### src/rtl/prio_arb_w8_rr_pkg.sv
// Shared types and constants for the 8-way round-robin arbiter.
// Holds the FSM encoding, encoder codes and rotate helper.
package prio_arb_w8_rr_pkg;

    localparam int NUM_REQ = 8;
    localparam logic [3:0] ENC_NONE = 4'd8;

    typedef enum logic [1:0] {
        IDLE  = 2'd0,
        LOAD  = 2'd1,
        WAIT  = 2'd2,
        GRANT = 2'd3
    } state_t;

    // Bit i of the result is req[(i + ptr) mod 8].
    function automatic logic [7:0] rot_right(
        input logic [7:0] req,
        input logic [2:0] ptr
    );
        logic [15:0] dbl;
        dbl = {req, req};
        dbl = dbl >> ptr;
        return dbl[7:0];
    endfunction

endpackage

### src/rtl/prio_enc_w8_t2.sv
// 8:4 lowest-set-bit priority encoder, two register stages.
// Code 8 means no bit set; the pipeline carries no reset.
module prio_enc_w8_t2
    import prio_arb_w8_rr_pkg::*;
#(
    parameter bit SIM_EMULATE = 1'b0
) (
    input  logic       clk,
    input  logic [7:0] din,
    output logic [3:0] dout
);

    logic [7:0] din_q;
    logic [3:0] code;

    generate
        if (SIM_EMULATE) begin : g_emu
            // Behavioural scan: the lowest set bit is the last one written.
            always_comb begin
                code = ENC_NONE;
                for (int i = NUM_REQ - 1; i >= 0; i--) begin
                    if (din_q[i]) code = 4'(i);
                end
            end
        end else begin : g_enc
            // Explicit priority table, bit 0 highest.
            always_comb begin
                code = ENC_NONE;
                casez (din_q)
                    8'b???????1: code = 4'd0;
                    8'b??????10: code = 4'd1;
                    8'b?????100: code = 4'd2;
                    8'b????1000: code = 4'd3;
                    8'b???10000: code = 4'd4;
                    8'b??100000: code = 4'd5;
                    8'b?1000000: code = 4'd6;
                    8'b10000000: code = 4'd7;
                    default:     code = ENC_NONE;
                endcase
            end
        end
    endgenerate

    // Input stage then output stage: din in cycle n, dout in n+2.
    always_ff @(posedge clk) begin
        din_q <= din;
        dout  <= code;
    end

endmodule

### src/rtl/prio_arb_w8_rr.sv
// 8-requester round-robin arbiter with bounded grant hold.
// Rotated requests go through a 2-cycle encoder before granting.
module prio_arb_w8_rr
    import prio_arb_w8_rr_pkg::*;
#(
    parameter bit SIM_EMULATE = 1'b0,
    parameter int MAX_HOLD    = 16
) (
    input  logic       clk,
    input  logic       rst_n,
    input  logic [7:0] req,
    output logic [7:0] gnt,
    output logic [2:0] gnt_id,
    output logic       gnt_vld,
    output logic       busy
);

    localparam logic [7:0] HOLD_MAX = 8'(MAX_HOLD);

    state_t     state, state_nx;
    logic [2:0] ptr, ptr_nx;
    logic [7:0] rot_r, rot_nx;
    logic [7:0] hold, hold_nx;
    logic       phase, phase_nx;
    logic [7:0] gnt_nx;
    logic [2:0] id_nx;
    logic       vld_nx;
    logic       busy_nx;
    logic [3:0] dout;
    logic [2:0] win;

    prio_enc_w8_t2 #(
        .SIM_EMULATE(SIM_EMULATE)
    ) u_enc (
        .clk  (clk),
        .din  (rot_r),
        .dout (dout)
    );

    // Next-state and registered-output values for the arbitration FSM.
    always_comb begin
        state_nx = state;
        ptr_nx   = ptr;
        rot_nx   = rot_r;
        hold_nx  = hold;
        phase_nx = phase;
        gnt_nx   = gnt;
        id_nx    = gnt_id;
        vld_nx   = gnt_vld;
        win      = 3'(dout[2:0] + ptr);
        unique case (state)
            IDLE: begin
                if (|req) begin
                    rot_nx   = rot_right(req, ptr);
                    state_nx = LOAD;
                end
            end
            LOAD: begin
                phase_nx = 1'b0;
                state_nx = WAIT;
            end
            WAIT: begin
                if (!phase) begin
                    phase_nx = 1'b1;
                end else begin
                    phase_nx = 1'b0;
                    if (dout == ENC_NONE) begin
                        state_nx = IDLE;
                    end else begin
                        state_nx = GRANT;
                        gnt_nx   = 8'(1) << win;
                        id_nx    = win;
                        vld_nx   = 1'b1;
                        hold_nx  = 8'd1;
                    end
                end
            end
            GRANT: begin
                if (!req[gnt_id] || hold == HOLD_MAX) begin
                    ptr_nx   = 3'(gnt_id + 3'd1);
                    state_nx = IDLE;
                    gnt_nx   = '0;
                    vld_nx   = 1'b0;
                    hold_nx  = '0;
                end else begin
                    hold_nx = hold + 8'd1;
                end
            end
        endcase
        busy_nx = (state_nx != IDLE);
    end

    // State and output registers; reset clears everything at once.
    always_ff @(posedge clk or negedge rst_n) begin
        if (!rst_n) begin
            state   <= IDLE;
            ptr     <= '0;
            rot_r   <= '0;
            hold    <= '0;
            phase   <= 1'b0;
            gnt     <= '0;
            gnt_id  <= '0;
            gnt_vld <= 1'b0;
            busy    <= 1'b0;
        end else begin
            state   <= state_nx;
            ptr     <= ptr_nx;
            rot_r   <= rot_nx;
            hold    <= hold_nx;
            phase   <= phase_nx;
            gnt     <= gnt_nx;
            gnt_id  <= id_nx;
            gnt_vld <= vld_nx;
            busy    <= busy_nx;
        end
    end

endmodule

### config.mk
export PLATFORM = asap7
export DESIGN_NAME = prio_arb_w8_rr
export DESIGN_NICKNAME = d
export VERILOG_FILES = /design/src/rtl/prio_arb_w8_rr_pkg.sv /design/src/rtl/prio_enc_w8_t2.sv /design/src/rtl/prio_arb_w8_rr.sv
export SDC_FILE = /design/constraint.sdc
export NUM_CORES = 1
export LEC_CHECK = 0
export BUFFER_PORTS_ARGS = -buffer_cell BUFx2_ASAP7_75t_R
export CORE_ASPECT_RATIO = 0.6
export CORE_MARGIN = 1
export CORE_UTILIZATION = 50
export CORNER = WC
export DETAILED_ROUTE_END_ITERATION = 6
export PLACE_DENSITY = 0.7
export SLEW_MARGIN = 10
export SYNTH_ARGS = -nofsm -noshare
export SYNTH_HDL_FRONTEND = slang
export SYNTH_HIERARCHICAL = 1
export SYNTH_MINIMUM_KEEP_SIZE = 0
export SYNTH_SLANG_ARGS = --single-unit
### constraint.sdc
# times in ps, capacitances in fF
create_clock -name clk -period 555 [get_ports clk]
set_input_delay 55.5 -clock clk [delete_from_list [all_inputs] [get_ports clk]]
set_output_delay 55.5 -clock clk [all_outputs]
set_load 3 [all_outputs]
### asap7_excerpts/config.mk
# Some lines of asap7/config.mk
# The design's config.mk overrides what is set with ?=.
export DONT_USE_CELLS          = *x1p*_ASAP7* *xp*_ASAP7*
export DONT_USE_CELLS          += SDF* ICG*
export IO_PLACER_H             ?= M4
export IO_PLACER_V             ?= M5
export PLACE_DENSITY ?= 0.60
export MIN_ROUTING_LAYER       ?= M2
export MIN_CLK_ROUTING_LAYER   ?= M4
export MAX_ROUTING_LAYER       ?= M7
### asap7_excerpts/tech.lef
# Some lines of asap7/lef/asap7_tech_1x_201209.lef
LAYER M2
  TYPE ROUTING ;
  DIRECTION HORIZONTAL ;
  WIDTH 0.018 ;
  PITCH 0.045 0.036 ;
END M2
LAYER M3
  TYPE ROUTING ;
  DIRECTION VERTICAL ;
  PITCH 0.036 ;
  WIDTH 0.018 ;
END M3
LAYER M4
  TYPE ROUTING ;
  DIRECTION HORIZONTAL ;
  PITCH 0.048 ;
  WIDTH 0.024 ;
END M4
LAYER M5
  TYPE ROUTING ;
  DIRECTION VERTICAL ;
  PITCH 0.048 ;
  WIDTH 0.024 ;
END M5
LAYER M6
  TYPE ROUTING ;
  DIRECTION HORIZONTAL ;
  PITCH 0.064 ;
  WIDTH 0.032 ;
END M6
LAYER M7
  TYPE ROUTING ;
  DIRECTION VERTICAL ;
  PITCH 0.064 ;
  WIDTH 0.032 ;
  TYPE ROUTING ;
  DIRECTION VERTICAL ;
END M7
# Some lines of asap7/lef/asap7sc7p5t_28_R_1x_220121a.lef
SITE asap7sc7p5t
  CLASS CORE ;
  SIZE 0.054 BY 0.270 ;
END asap7sc7p5t
### asap7_excerpts/setRC.tcl
# Some lines of asap7/setRC.tcl
# kohm/um and fF/um, for estimates until the routed wires are extracted.
set_layer_rc -layer M2 -resistance 4.62311E-02 -capacitance 1.84542E-01
set_layer_rc -layer M3 -resistance 3.63251E-02 -capacitance 1.53955E-01
set_layer_rc -layer M4 -resistance 2.03083E-02 -capacitance 1.89434E-01
set_layer_rc -layer M5 -resistance 1.93005E-02 -capacitance 1.71593E-01
set_layer_rc -layer M6 -resistance 1.18619E-02 -capacitance 1.76146E-01
set_layer_rc -layer M7 -resistance 1.25311E-02 -capacitance 1.47030E-01
set_wire_rc -signal -resistance 3.23151E-02 -capacitance 1.73323E-01
set_wire_rc -clock -resistance 5.13971E-02 -capacitance 1.44549E-01
### asap7_excerpts/cells.lib
/* Excerpt of the cell library that the flow read, with its values unchanged. Cells: for some kinds
   of gate, the type with the most instances after synthesis of the first run. It also covers part
   of the worst setup path after synthesis of the first run. Some of that path's arcs have their
   delay table, with only the index points near the path's slews and loads. Of an arc's conditions,
   only those that set its delay on the path are kept. The other tables are samples, cut to their
   first index points. Units and nominal conditions, the same in each file, are given once.
   Everything else is left out. */
/* asap7/lib/NLDM/asap7sc7p5t_AO_RVT_SS_nldm_211120.lib.gz */
library (asap7sc7p5t_AO_RVT_SS_nldm_211120) {
  delay_model : table_lookup;
  capacitive_load_unit (1,ff);
  leakage_power_unit : "1pW";
  time_unit : "1ps";
  voltage_unit : "1V";
  input_threshold_pct_fall : 50;
  input_threshold_pct_rise : 50;
  nom_temperature : 100;
  nom_voltage : 0.63;
  output_threshold_pct_fall : 50;
  output_threshold_pct_rise : 50;
  slew_lower_threshold_pct_fall : 10;
  slew_lower_threshold_pct_rise : 10;
  slew_upper_threshold_pct_fall : 90;
  slew_upper_threshold_pct_rise : 90;
  operating_conditions (PVT_0P63V_100C) {
    process : 1;
    temperature : 100;
    voltage : 0.63;
  }
  lu_table_template (delay_template_7x7_x1) {
    variable_1 : input_net_transition;
    variable_2 : total_output_net_capacitance;
  }
  cell (AOI211x1_ASAP7_75t_R) {
    area : 0.17496;
    pin (Y) {
      direction : output;
      function : "(!A1 * !B * !C) + (!A2 * !B * !C)";
      timing () {
        related_pin : "C";
        timing_sense : negative_unate;
        timing_type : combinational;
        when : "(!A1 * A2 * !B)";
        cell_rise (delay_template_7x7_x1) {
          index_1 ("20, 40");
          index_2 ("1.44, 2.88, 5.76, 11.52");
          values ( \
            "29.173, 43.0138, 70.5149, 125.024", \
            "34.8074, 48.6796, 75.9091, 130.547" \
          );
        }
      }
    }
    pin (A1) {
      direction : input;
      capacitance : 0.760731;
      rise_capacitance : 0.758134;
      fall_capacitance : 0.760731;
    }
    pin (A2) {
      direction : input;
      capacitance : 0.842862;
      rise_capacitance : 0.833361;
      fall_capacitance : 0.842862;
    }
    pin (B) {
      direction : input;
      capacitance : 0.820116;
      rise_capacitance : 0.811382;
      fall_capacitance : 0.820116;
    }
    pin (C) {
      direction : input;
      capacitance : 0.904409;
      rise_capacitance : 0.904409;
      fall_capacitance : 0.901558;
    }
  }
}
/* asap7/lib/NLDM/asap7sc7p5t_INVBUF_RVT_SS_nldm_220122.lib.gz */
library (asap7sc7p5t_INVBUF_RVT_SS_nldm_211120) {
  lu_table_template (delay_template_7x7_x1) {
    variable_1 : input_net_transition;
    variable_2 : total_output_net_capacitance;
  }
  cell (BUFx6f_ASAP7_75t_R) {
    area : 0.1458;
    pin (Y) {
      direction : output;
      function : "A";
      timing () {
        related_pin : "A";
        timing_sense : positive_unate;
        timing_type : combinational;
        cell_rise (delay_template_7x7_x1) {
          index_1 ("20, 40");
          index_2 ("2.88, 5.76, 11.52");
          values ( \
            "26.0903, 29.8465, 36.5101", \
            "32.6793, 36.4116, 43.1712" \
          );
        }
      }
    }
    pin (A) {
      direction : input;
      capacitance : 1.11924;
      rise_capacitance : 1.11924;
      fall_capacitance : 1.11802;
    }
  }
  cell (INVx1_ASAP7_75t_R) {
    area : 0.04374;
    leakage_power () {
      value : 707.158;
    }
    pin (Y) {
      direction : output;
      function : "!A";
    }
    pin (A) {
      direction : input;
      capacitance : 0.578766;
      rise_capacitance : 0.578766;
      fall_capacitance : 0.578112;
    }
  }
}
/* asap7/lib/NLDM/asap7sc7p5t_OA_RVT_SS_nldm_211120.lib.gz */
library (asap7sc7p5t_OA_RVT_SS_nldm_211120) {
  lu_table_template (delay_template_7x7_x1) {
    variable_1 : input_net_transition;
    variable_2 : total_output_net_capacitance;
  }
  power_lut_template (power_template_7x7_x1) {
    variable_1 : input_transition_time;
    variable_2 : total_output_net_capacitance;
  }
  cell (OA211x2_ASAP7_75t_R) {
    area : 0.11664;
    leakage_power () {
      value : 2244.72;
    }
    pin (Y) {
      direction : output;
      function : "(A1 * B * C) + (A2 * B * C)";
      timing () {
        related_pin : "B";
        timing_sense : positive_unate;
        timing_type : combinational;
        when : "(A1 * A2 * C)";
        cell_fall (delay_template_7x7_x1) {
          index_1 ("10, 20");
          index_2 ("1.44, 2.88");
          values ( \
            "54.3689, 60.5942", \
            "57.5715, 63.7942" \
          );
        }
      }
      internal_power () {
        related_pin : "C";
        when : "(!A1 * A2 * B)";
        rise_power (power_template_7x7_x1) {
          index_1 ("5, 10, 20");
          index_2 ("1.44, 2.88");
          values ( \
            "0.144204, 0.147983", \
            "0.143526, 0.147316", \
            "0.142332, 0.146423" \
          );
        }
      }
    }
    pin (A1) {
      direction : input;
      capacitance : 0.452518;
      rise_capacitance : 0.450054;
      fall_capacitance : 0.452518;
    }
    pin (A2) {
      direction : input;
      capacitance : 0.481403;
      rise_capacitance : 0.481403;
      fall_capacitance : 0.480953;
    }
    pin (B) {
      direction : input;
      capacitance : 0.364942;
      rise_capacitance : 0.364942;
      fall_capacitance : 0.359935;
    }
    pin (C) {
      direction : input;
      capacitance : 0.375156;
      rise_capacitance : 0.375156;
      fall_capacitance : 0.368269;
    }
  }
}
/* asap7/lib/NLDM/asap7sc7p5t_SEQ_RVT_SS_nldm_220123.lib */
library (asap7sc7p5t_SEQ_RVT_SS_nldm_220123) {
  power_lut_template (passive_power_template_7x1) {
    variable_1 : input_transition_time;
  }
  cell (DFFASRHQNx1_ASAP7_75t_R) {
    area : 0.37908;
    leakage_power () {
      value : 4004.39;
    }
    pin (QN) {
      direction : output;
      function : "IQN";
    }
    pin (CLK) {
      direction : input;
      capacitance : 0.433982;
      rise_capacitance : 0.433982;
      fall_capacitance : 0.433396;
      internal_power () {
        when : "(!D * !RESETN * !SETN * !QN)";
        rise_power (passive_power_template_7x1) {
          index_1 ("5, 10, 20");
          values ( \
            "0.212268, 0.210696, 0.208206" \
          );
        }
      }
    }
    pin (D) {
      direction : input;
      capacitance : 0.527811;
      rise_capacitance : 0.527811;
      fall_capacitance : 0.521693;
    }
    pin (RESETN) {
      direction : input;
      capacitance : 0.704025;
      rise_capacitance : 0.704025;
      fall_capacitance : 0.701066;
    }
    pin (SETN) {
      direction : input;
      capacitance : 1.02641;
      rise_capacitance : 1.02641;
      fall_capacitance : 1.0259;
    }
    ff (IQN,IQNN) {
      clear : "!SETN";
      clocked_on : "CLK";
      next_state : "!D";
      preset : "!RESETN";
    }
  }
}
/* asap7/lib/NLDM/asap7sc7p5t_SIMPLE_RVT_SS_nldm_211120.lib.gz */
library (asap7sc7p5t_SIMPLE_RVT_SS_nldm_211120) {
  lu_table_template (delay_template_7x7_x1) {
    variable_1 : input_net_transition;
    variable_2 : total_output_net_capacitance;
  }
  cell (AND2x2_ASAP7_75t_R) {
    area : 0.08748;
    pin (Y) {
      direction : output;
      function : "(A * B)";
      timing () {
        related_pin : "B";
        timing_sense : positive_unate;
        timing_type : combinational;
        cell_fall (delay_template_7x7_x1) {
          index_1 ("40, 80");
          index_2 ("1.44, 2.88");
          values ( \
            "40.9098, 45.5245", \
            "52.0512, 57.0897" \
          );
        }
      }
    }
    pin (A) {
      direction : input;
      capacitance : 0.447496;
      rise_capacitance : 0.447496;
      fall_capacitance : 0.437154;
    }
    pin (B) {
      direction : input;
      capacitance : 0.490388;
      rise_capacitance : 0.489888;
      fall_capacitance : 0.490388;
    }
  }
}
# The excerpt's cells in the synthesized netlist of the first run
[synth_cells_by_type]
columns = ["cell_type", "n", "area_um2"]
rows = [
  ["INVx1", 49, 2.143],
  ["DFFASRHQNx1", 35, 13.268],
  ["OA211x2", 26, 3.033],
  ["AND2x2", 16, 1.400],
  ["BUFx6f", 5, 0.729],
  ["AOI211x1", 1, 0.175],
  ["other types (30)", 151, 18.123],
  ["all cells", 283, 38.870],
]

# Cell delays on the worst setup path before layout of the first run
# Ideal clock, no wire load.
[synth_path_start]
kind = "flip-flop to flip-flop"
launch_clk_at_ps = 0.0
[synth_arcs]
columns = ["cell_type", "arc", "edge_in_out", "input_transition_ps", "fanout", "output_load_fF", "arc_delay_ps", "out_arrival_ps"]
rows = [
  ["DFFASRHQNx1", "CLK -> QN", "rise -> fall", 0.0, 6, 3.92, 109.5, 109.5],
  ["AND2x2", "B -> Y", "fall -> fall", 69.9, 1, 0.36, 45.5, 155.0],
  ["OA211x2", "B -> Y", "fall -> fall", 12.4, 1, 0.90, 52.8, 207.8],
  ["AOI211x1", "C -> Y", "fall -> rise", 21.8, 5, 3.45, 48.9, 256.7],
  ["AO31x2", "A2 -> Y", "rise -> rise", 85.8, 6, 3.16, 54.3, 311.1],
  ["BUFx6f", "A -> Y", "rise -> rise", 32.4, 10, 4.69, 32.5, 343.6],
  ["AO32x1", "B1 -> Y", "rise -> rise", 17.9, 1, 0.59, 35.9, 379.5],
  ["BUFx3", "A -> Y", "rise -> rise", 21.5, 1, 0.53, 25.3, 404.8],
]
[synth_path_end]
t_arrival_ps = 404.8
required_time_ps = 522.0
path_slack_ps = 117.2

==> results of run 1 <==
## routing by layer
metal  track usage [%]  vias to the layer above
M1                   -                      999
M2                19.4                     1441
M3                10.9                      156
M4                2.26                       18
M5                1.71                        0
M6                   0                        0
M7                   0                        -
## cell families (layout without fill, tap and decap cells)
logic type	after synthesis	in the layout	synth area share (%)
AO/OA/AOI/OAI	80	80	24.1
AND/OR/NAND/NOR	74	74	17.6
XOR/XNOR	9	9	3.71
other	1	35	0.113
adder cells (fa/ha/maj)	1	1	0.525
flip-flops	47	47	43.1
buffers and inverters	71	84	10.8
## Yosys cell counts
cell type	number	area, µm²
OAI21x1_ASAP7_75t_R	7	0.816
DFFHQNx1_ASAP7_75t_R	12	3.50
NAND2x1_ASAP7_75t_R	17	1.49
OA22x2_ASAP7_75t_R	2	0.292
XOR2x2_ASAP7_75t_R	2	0.321
BUFx4_ASAP7_75t_R	1	0.102
AND5x2_ASAP7_75t_R	1	0.292
XNOR2x2_ASAP7_75t_R	7	1.12
DFFASRHQNx1_ASAP7_75t_R	35	13.3
OR3x1_ASAP7_75t_R	11	0.962
BUFx6f_ASAP7_75t_R	5	0.729
AO221x1_ASAP7_75t_R	1	0.146
TIEHIx1_ASAP7_75t_R	1	0.0437
OR4x1_ASAP7_75t_R	2	0.204
NOR3x1_ASAP7_75t_R	1	0.160
OAI22x1_ASAP7_75t_R	2	0.292
BUFx3_ASAP7_75t_R	5	0.437
NOR2x1_ASAP7_75t_R	6	0.525
OA31x2_ASAP7_75t_R	1	0.219
FAx1_ASAP7_75t_R	1	0.204
AND3x1_ASAP7_75t_R	11	0.962
AND2x2_ASAP7_75t_R	16	1.40
INVx1_ASAP7_75t_R	49	2.14
AO21x1_ASAP7_75t_R	11	0.962
AOI211x1_ASAP7_75t_R	1	0.175
INVx2_ASAP7_75t_R	1	0.0583
OR2x2_ASAP7_75t_R	6	0.525
AOI22x1_ASAP7_75t_R	1	0.146
AND4x1_ASAP7_75t_R	2	0.204
AO31x2_ASAP7_75t_R	1	0.233
OA211x2_ASAP7_75t_R	26	3.03
BUFx2_ASAP7_75t_R	10	0.729
AO32x1_ASAP7_75t_R	8	0.933
AOI21x1_ASAP7_75t_R	13	1.52
AND4x2_ASAP7_75t_R	1	0.117
OA21x2_ASAP7_75t_R	6	0.612
## placed cells by master, fill, tap and decap left out, drive strengths merged, types with 7 or more instances in the layout
cell,netlist,final
OAI21,7,7
AOI21,13,13
DFFASRHQN,35,35
TIEHI,1,35
AO32,8,8
AND3,11,11
AND2,16,16
OA211,26,26
OR3,11,11
INV,50,52
BUF,21,31
XNOR2,7,7
DFFHQN,12,12
AO21,11,11
NAND2,17,17
## worst reg2reg max path, stage by stage, from the launching register on
cell and delay, ps:
DFFASRHQNx1_ASAP7_75t_R 152, NAND2x1_ASAP7_75t_R 27, OA211x2_ASAP7_75t_R 61, AOI211x1_ASAP7_75t_R 57, AO31x2_ASAP7_75t_R 79, AO32x1_ASAP7_75t_R 54
## power by group
part | switching [µW] | internal [µW] | total, µW
clock network | 27.4 | 15.5 | 42.9
registers | 29.9 | 125 | 155
logic | 122 | 112 | 233
total | 179 | 252 | 431
## sequential cells by signal, summed over array words and instances, names as in the netlist
| register | cells |
|---|---|
| hold | 8 |
| u_enc/dout | 4 |
| busy | 1 |
| state | 2 |
| gnt_vld | 1 |
| phase | 1 |
| gnt_id | 3 |
| u_enc/din_q | 8 |
| ptr | 3 |
| rot_r | 8 |
| gnt | 8 |
## metrics by stage
| stage | instances | util [%] |
|---|---|---|
| floorplan | 317 | - |
| global placement | 370 | 56.7 |
| detailed placement | 370 | 56.7 |
| CTS | 378 | 58.1 |
| global route | 378 | 58.1 |
| finish | 378 | 58.1 |
## layout make-up
| cell class | instances | area (µm²) |
|---|---|---|
| fill | 398 | 30.8 |
| multi-input combinational | 164 | 17.9 |
| sequential | 47 | 16.8 |
| inverter | 50 | 2.20 |
| timing repair buffer | 26 | 1.90 |
| tie | 35 | 1.53 |
| tap | 48 | 1.40 |
| clock buffer | 5 | 0.510 |
| clock inverter | 3 | 0.496 |
## worst max-delay path by stage
stage | from | end | slack, ps
3_5_place_dp | gnt_id[0] | gnt[7] | 105
3_3_place_gp | gnt_id[0] | gnt[4] | 111
6_report | gnt_id[0] | gnt[5] | 96
2_1_floorplan | gnt_id[1] | gnt[6] | 117
4_1_cts | gnt_id[0] | gnt[5] | 99
5_1_grt | gnt_id[0] | gnt[5] | 76
==> results.txt, run 1 <==
----------------------------------------------------
[Detailed routing]
  Initial DRC Count ... 69
  Wire length after detailed routing ... approximately 640 µm
  DRC violations left ... 0
  Number of vias in the routed layout ... 2614
  Post-route ant nets ... 0
  M2 WL ... 283 µm
  Routed wire length on M3 ... 268 µm
  Average vias per placed instance ... 6.92
  M4 wire length ... 74 µm
  Highest metal layer used by the detailed router ... M5
  Number of detailed-routing iterations run before antenna repair ... 2
  Drt wl/cell ... 1.69 µm

[CTS]
  Number of sinks on the clock net ... 47
  Later-pin clock latency in the skew report ... ~85 ps
  CTS clock-pin slew for the worst setup and hold paths ... roughly 45 ps
  Maximum root-to-sink buffer count ... 2
  TritonCTS clock tree ... built
  Clock Root Buffer ... BUFx4_ASAP7_75t_R
  Htree depth ... 2
  Post-cts sizing count ... 0
  Post-CTS setup buffer count ... 0
  Post-cts hold buffer count ... 0
  Number of buffers added by the clock tree synthesis step ... 5

[Power and ir drop]
  Cell Pwr Density ... 10100 mW/mm²
  Power consumption ... roughly 430 µW
  Worst ir drop on vdd ... ~2500 µV
  Leakage power summed over all cells ... just under 0.4 µW

[Yosys]
  Number of instances in the synthesized netlist ... 283
  Proportion of synthesized chip area in sequential cells ... 43.1%
  Warnings, synthesis ... 33
  Number of distinct library cells after synthesis ... 36
  Summed instance area of the synthesized netlist ... around 39 µm²
  Mean Syn Cell Area ... about 0.14 µm²
  Synthesis-stage register bit count ... 47

[Worst setup path]
  Endpoint of the most critical register-to-register path ... gnt[5]
  Setup slack, reg-to-reg ... 96 ps
  CP max stage delay ... 152 ps
  Critical Path RT ... 611 ps
  Worst setup EP type ... flip-flop
  CP Launch Type ... flip-flop
  Reg2reg start ... gnt_id[0]
  Cell-by-cell trace of the critical path ... NAND2x1 -> OA211x2 -> AOI211x1 -> AO31x2 -> AO32x1
  Start-to-end type of the worst setup path ... reg -> reg
  Slowest library cell on the worst path ... DFFASRHQNx1_ASAP7_75t_R
  Cell count along the critical path ... 5
  Cell family contributing the most delay on the critical path ... compound AO/OA/AOI/OAI gates
  Critical-path maximum fanout ... 15
  Data arrival time of the critical path ... 515 ps
  Worst path buffer plus inverter count ... 0
  Depth of the worst register-to-register path ... 5

[Worst hold path]
  Hold Path Class ... in -> async

[Outcome]
  Run status ... finished, final reports clean

[GRT]
  Overall track demand over capacity in global routing ... 6.97%
  Total overflow reported by the global router ... 0
  Maximum number of pins on one net before global-route repair ... 36
  Global-route wire length before repair ... 1.06 mm
  Number of global-route vias before repair ... 2227

[Timing]
  Setup TNS ... 0 ps
  Hold slack final ... 2.54 ps
  Worst-case clock skew ... about 6.9 ps
  Slew Limit Headroom ... 23.4%
  Max frequency ... 2180 MHz
  Number of failing hold endpoints at the final stage ... 0
  Tcrit/Tclk final ... 82.8%
  Setup slack after layout ... about 96 ps
  Worst-Margin Slew ... around 250 ps
  Slew Viols, Final ... 0
  Setup-failing EPs final ... 0
  Unrepaired setup endpoints after global routing ... no
  Clock period minus final worst setup slack ... between 400 and 500 ps

[Die]
  Num ports ... 23
  Core Box Area ... around 73 µm²
  Die Footprint ... 118 µm²
  Std cell rows ... 24
  Initial core utilization ... 52.9%
  Horiz. Die Dim ... 13.4 µm
  Die height ... 8.83 µm

[Final layout]
  Inserted Diodes ... 0
  Number of nets in the final layout ... 340
  Final instance area ... 42.7 µm²
  Synthesis-to-layout area growth ... 9.75%
  Share of final-layout standard cells stronger than drive strength 1 ... a little under a third

[Placement]
  HPWL after detailed placement ... ~500 µm
  Buffers on Ports ... 22
  Gp weighted congestion ... 0.538
  Dpl ws ... 105 ps
  Placed cell area ... 41.7 µm²

[Job]
  Max_cap viols ... 0

----------------------------------------------------
Power figures use the tool's default switching activity.
==> inputs of run 2 (changes only) <==
Settings changed: PLACE_DENSITY 0.7 to 0.73.
Clock period 555 ps to 398 ps, I/O delays scaled along.
==> run 2 against run 1 <==
  * Wire length is 7.0% higher
  * Maximum frequency is 17% higher
  * Register-to-register slack got worse by 90 ps
  * Cell area grew 5.3%
  * Core utilization increased by 3.1 points
  * Hold slack better by 12 ps
  * Clock skew rose by 0.65 ps
  * Combinational power rose by 62%
  * Critical path type unchanged
  * Clock power is 41% higher
  * Critical path depth increased by 1
==> results.txt, run 2 (same netlist as run 1, synthesis figures left out) <==
----------------------------------------------------
[Power and ir drop]
  Cell Pwr Density ... 14300 mW/mm² (+41%)
  Worst ir drop on vdd ... 4190 µV (+67%)
  Leakage power summed over all cells ... 0.434 µW (+9.5%)
  Power consumption ... 641 µW (+49%)

[Final layout]
  Leading cell types in the layout, fill and taps excluded ... 49 x INVx1_ASAP7_75t_R, 47 x BUFx2_ASAP7_75t_R, 35 x DFFASRHQNx1_ASAP7_75t_R, 35 x TIEHIx1_ASAP7_75t_R, 26 x OA211x2_ASAP7_75t_R
  Inserted Diodes ... 0 (unchanged)
  Commonest non-fill, non-tap cell in the layout ... INVx1_ASAP7_75t_R
  Share of final-layout standard cells stronger than drive strength 1 ... 37.1% (+5.6 points)
  Number of nets in the final layout ... 366 (+7.6%)
  Fill cell instance count of the final layout ... 383 (-3.8%)
  Synthesis-to-layout area growth ... 15.6%

[CTS]
  Number of sinks on the clock net ... 47 (unchanged)
  CTS clock-pin slew for the worst setup and hold paths ... 44 ps (about the same)
  Later-pin clock latency in the skew report ... 85 ps (about the same)
  Number of buffers added by the clock tree synthesis step ... 5 (unchanged)
  Clock Root Buffer ... BUFx4_ASAP7_75t_R
  TritonCTS clock tree ... built
  Htree depth ... 2 (unchanged)
  Maximum root-to-sink buffer count ... 2 (unchanged)

[Worst setup path]
  Critical Path RT ... 477 ps (-134 ps)
  Reg2reg start ... gnt_id[0]
  Worst setup EP type ... flip-flop
  Start-to-end type of the worst setup path ... reg -> reg
  Setup slack, reg-to-reg ... 6 ps (-90 ps)
  CP Launch Type ... flip-flop
  Data arrival time of the critical path ... 471 ps (-44 ps)
  Endpoint of the most critical register-to-register path ... hold[0]
  Critical-path maximum fanout ... 6 (-9)
  Critical Path Source ... gnt_id[0]
  Depth of the worst register-to-register path ... 6 (+1)
  Endpoint of the worst setup timing path ... hold[0]

[Detailed routing]
  Number of vias in the routed layout ... 2730 (+4.4%)
  DRC violations left ... 0 (unchanged)
  Number of detailed-routing iterations run before antenna repair ... 4 (+2)
  Drt wl/cell ... 1.69 µm (+0.15%)
  Average vias per placed instance ... 6.76 (-2.3%)
  Routed wire length on M3 ... 288 µm (+7.5%)
  M4 wire length ... 93 µm (+26%)
  M2 WL ... 287 µm (+1.4%)
  Post-route ant nets ... 0 (unchanged)
  Initial DRC Count ... 55 (-20%)
  Wire length after detailed routing ... 684 µm (+7.0%)

[GRT]
  Maximum number of pins on one net before global-route repair ... 36 (unchanged)
  Total overflow reported by the global router ... 0 (unchanged)
  Overall track demand over capacity in global routing ... 7.70% (+0.73 points)
  Global-route wire length before repair ... 1.15 mm (+9.3%)
  Number of global-route vias before repair ... 2531 (+14%)

[Placement]
  HPWL after detailed placement ... 530 µm (+5.1%)
  Gp weighted congestion ... 0.527 (-2.1%)
  Buffers on Ports ... 22 (unchanged)

[Die]
  Std cell rows ... 24 (unchanged)
  Die Footprint ... 118 µm² (unchanged)
  Num ports ... 23 (unchanged)
  Core Box Area ... 73.5 µm² (unchanged)
  Die height ... 8.83 µm (unchanged)
  Initial core utilization ... 52.9% (unchanged)
  Horiz. Die Dim ... 13.4 µm (unchanged)

[Timing]
  Tcrit/Tclk final ... 98.6% (+16 points)
  Setup TNS ... 0 ps (unchanged)
  Worst-case clock skew ... 7.55 ps (+0.653 ps)
  Max frequency ... 2550 MHz (+17%)
  Slew Viols, Final ... 0 (unchanged)
  Slew Limit Headroom ... 24.6% (+1.2 points)
  Number of failing hold endpoints at the final stage ... 0 (unchanged)
  Clock period minus final worst setup slack ... 392 ps (-66.9 ps)
  Worst-Margin Slew ... 241 ps (-3.94 ps)
  Unrepaired setup endpoints after global routing ... yes
  Setup-failing EPs final ... 0 (unchanged)

[Job]
  Max_cap viols ... 0 (unchanged)

[Outcome]
  Run status ... finished, final reports clean

[Worst hold path]
  Hold Path Class ... in -> async

----------------------------------------------------
==> run 2: cell types whose count changed in the layout (fill, tap and decap cells not counted), sizes merged <==
cell and change:
INV -1, BUF +26, AO31 +1
==> run 2: how the worst min path moves through the flow <==
stage                     startpoint              to  slack (ps)  cells after the start
final                          rst_n       gnt_id[1]          15                      2
after global routing           rst_n       gnt_id[0]          17                      2
after CTS                      rst_n       gnt_id[1]          16                      2
after detailed placement    rot_r[0]  u_enc/din_q[0]          85                      1
after global placement      rot_r[1]        rot_r[1]          84                      1
after floorplan                rst_n            busy          12                      0
==> run 2: worst max-delay path, cell delays in order, from the launching register on <==
cell,delay [ps]
DFFASRHQNx1_ASAP7_75t_R,109
BUFx3_ASAP7_75t_R,44
AND2x2_ASAP7_75t_R,32
AO21x1_ASAP7_75t_R,32
OA22x2_ASAP7_75t_R,55
AO21x2_ASAP7_75t_R,53
OA211x2_ASAP7_75t_R,57
==> run 2: metal layers <==
layer	vias up	global-route usage [%]	part of all wire, %
M5	0	1.93	2.0
M2	1476	20.0	42
M4	19	3.21	14
M7	-	0	0
M1	1054	-	-
M3	181	12.7	42
M6	0	0	0
==> run 2: power by group <==
part / switching, µW / internal [µW]
logic: 196 / 181
registers: 29.2 / 174
clock network: 36.5 / 23.8
==> run 2: stage by stage <==
step                cell area [µm²]  util, %  hold WS (ps)  instances  setup slack, ps
floorplan                      40.4        -          11.6        317            -35.6
global placement               43.2     58.8          84.2        390            -1.39
detailed placement             43.2     58.8          84.6        390            -7.50
CTS                            44.9     61.1          16.2        404             2.01
global route                   44.9     61.2          17.3        404            -2.74
finish                         44.9     61.2          14.8        404             5.58
==> run 2: area by class of cell <==
| cell class | instances | area (µm²) | share of cell area, % |
|---|---|---|---|
| well taps | 48 | 1.40 | 3.11 |
| multi-input cells | 165 | 18.1 | 40.3 |
| clock buffers | 6 | 0.627 | 1.40 |
| tie cells | 35 | 1.53 | 3.41 |
| inverters | 50 | 2.20 | 4.90 |
| flip-flops and latches | 47 | 16.8 | 37.3 |
| clock inverters | 2 | 0.394 | 0.876 |
| repair buffers | 51 | 3.89 | 8.66 |
==> run 2: what timing repair did <==
action / in CTS / in global routing
gates resized for setup: 0 / 4
hold buffers: 1 / 0
setup buffers: 4 / 0
endpoints found under the setup margin: 16 / 15
gates cloned: 1 / 0
hold endpoints to repair: 25 / 0
pin swaps: 2 / 10
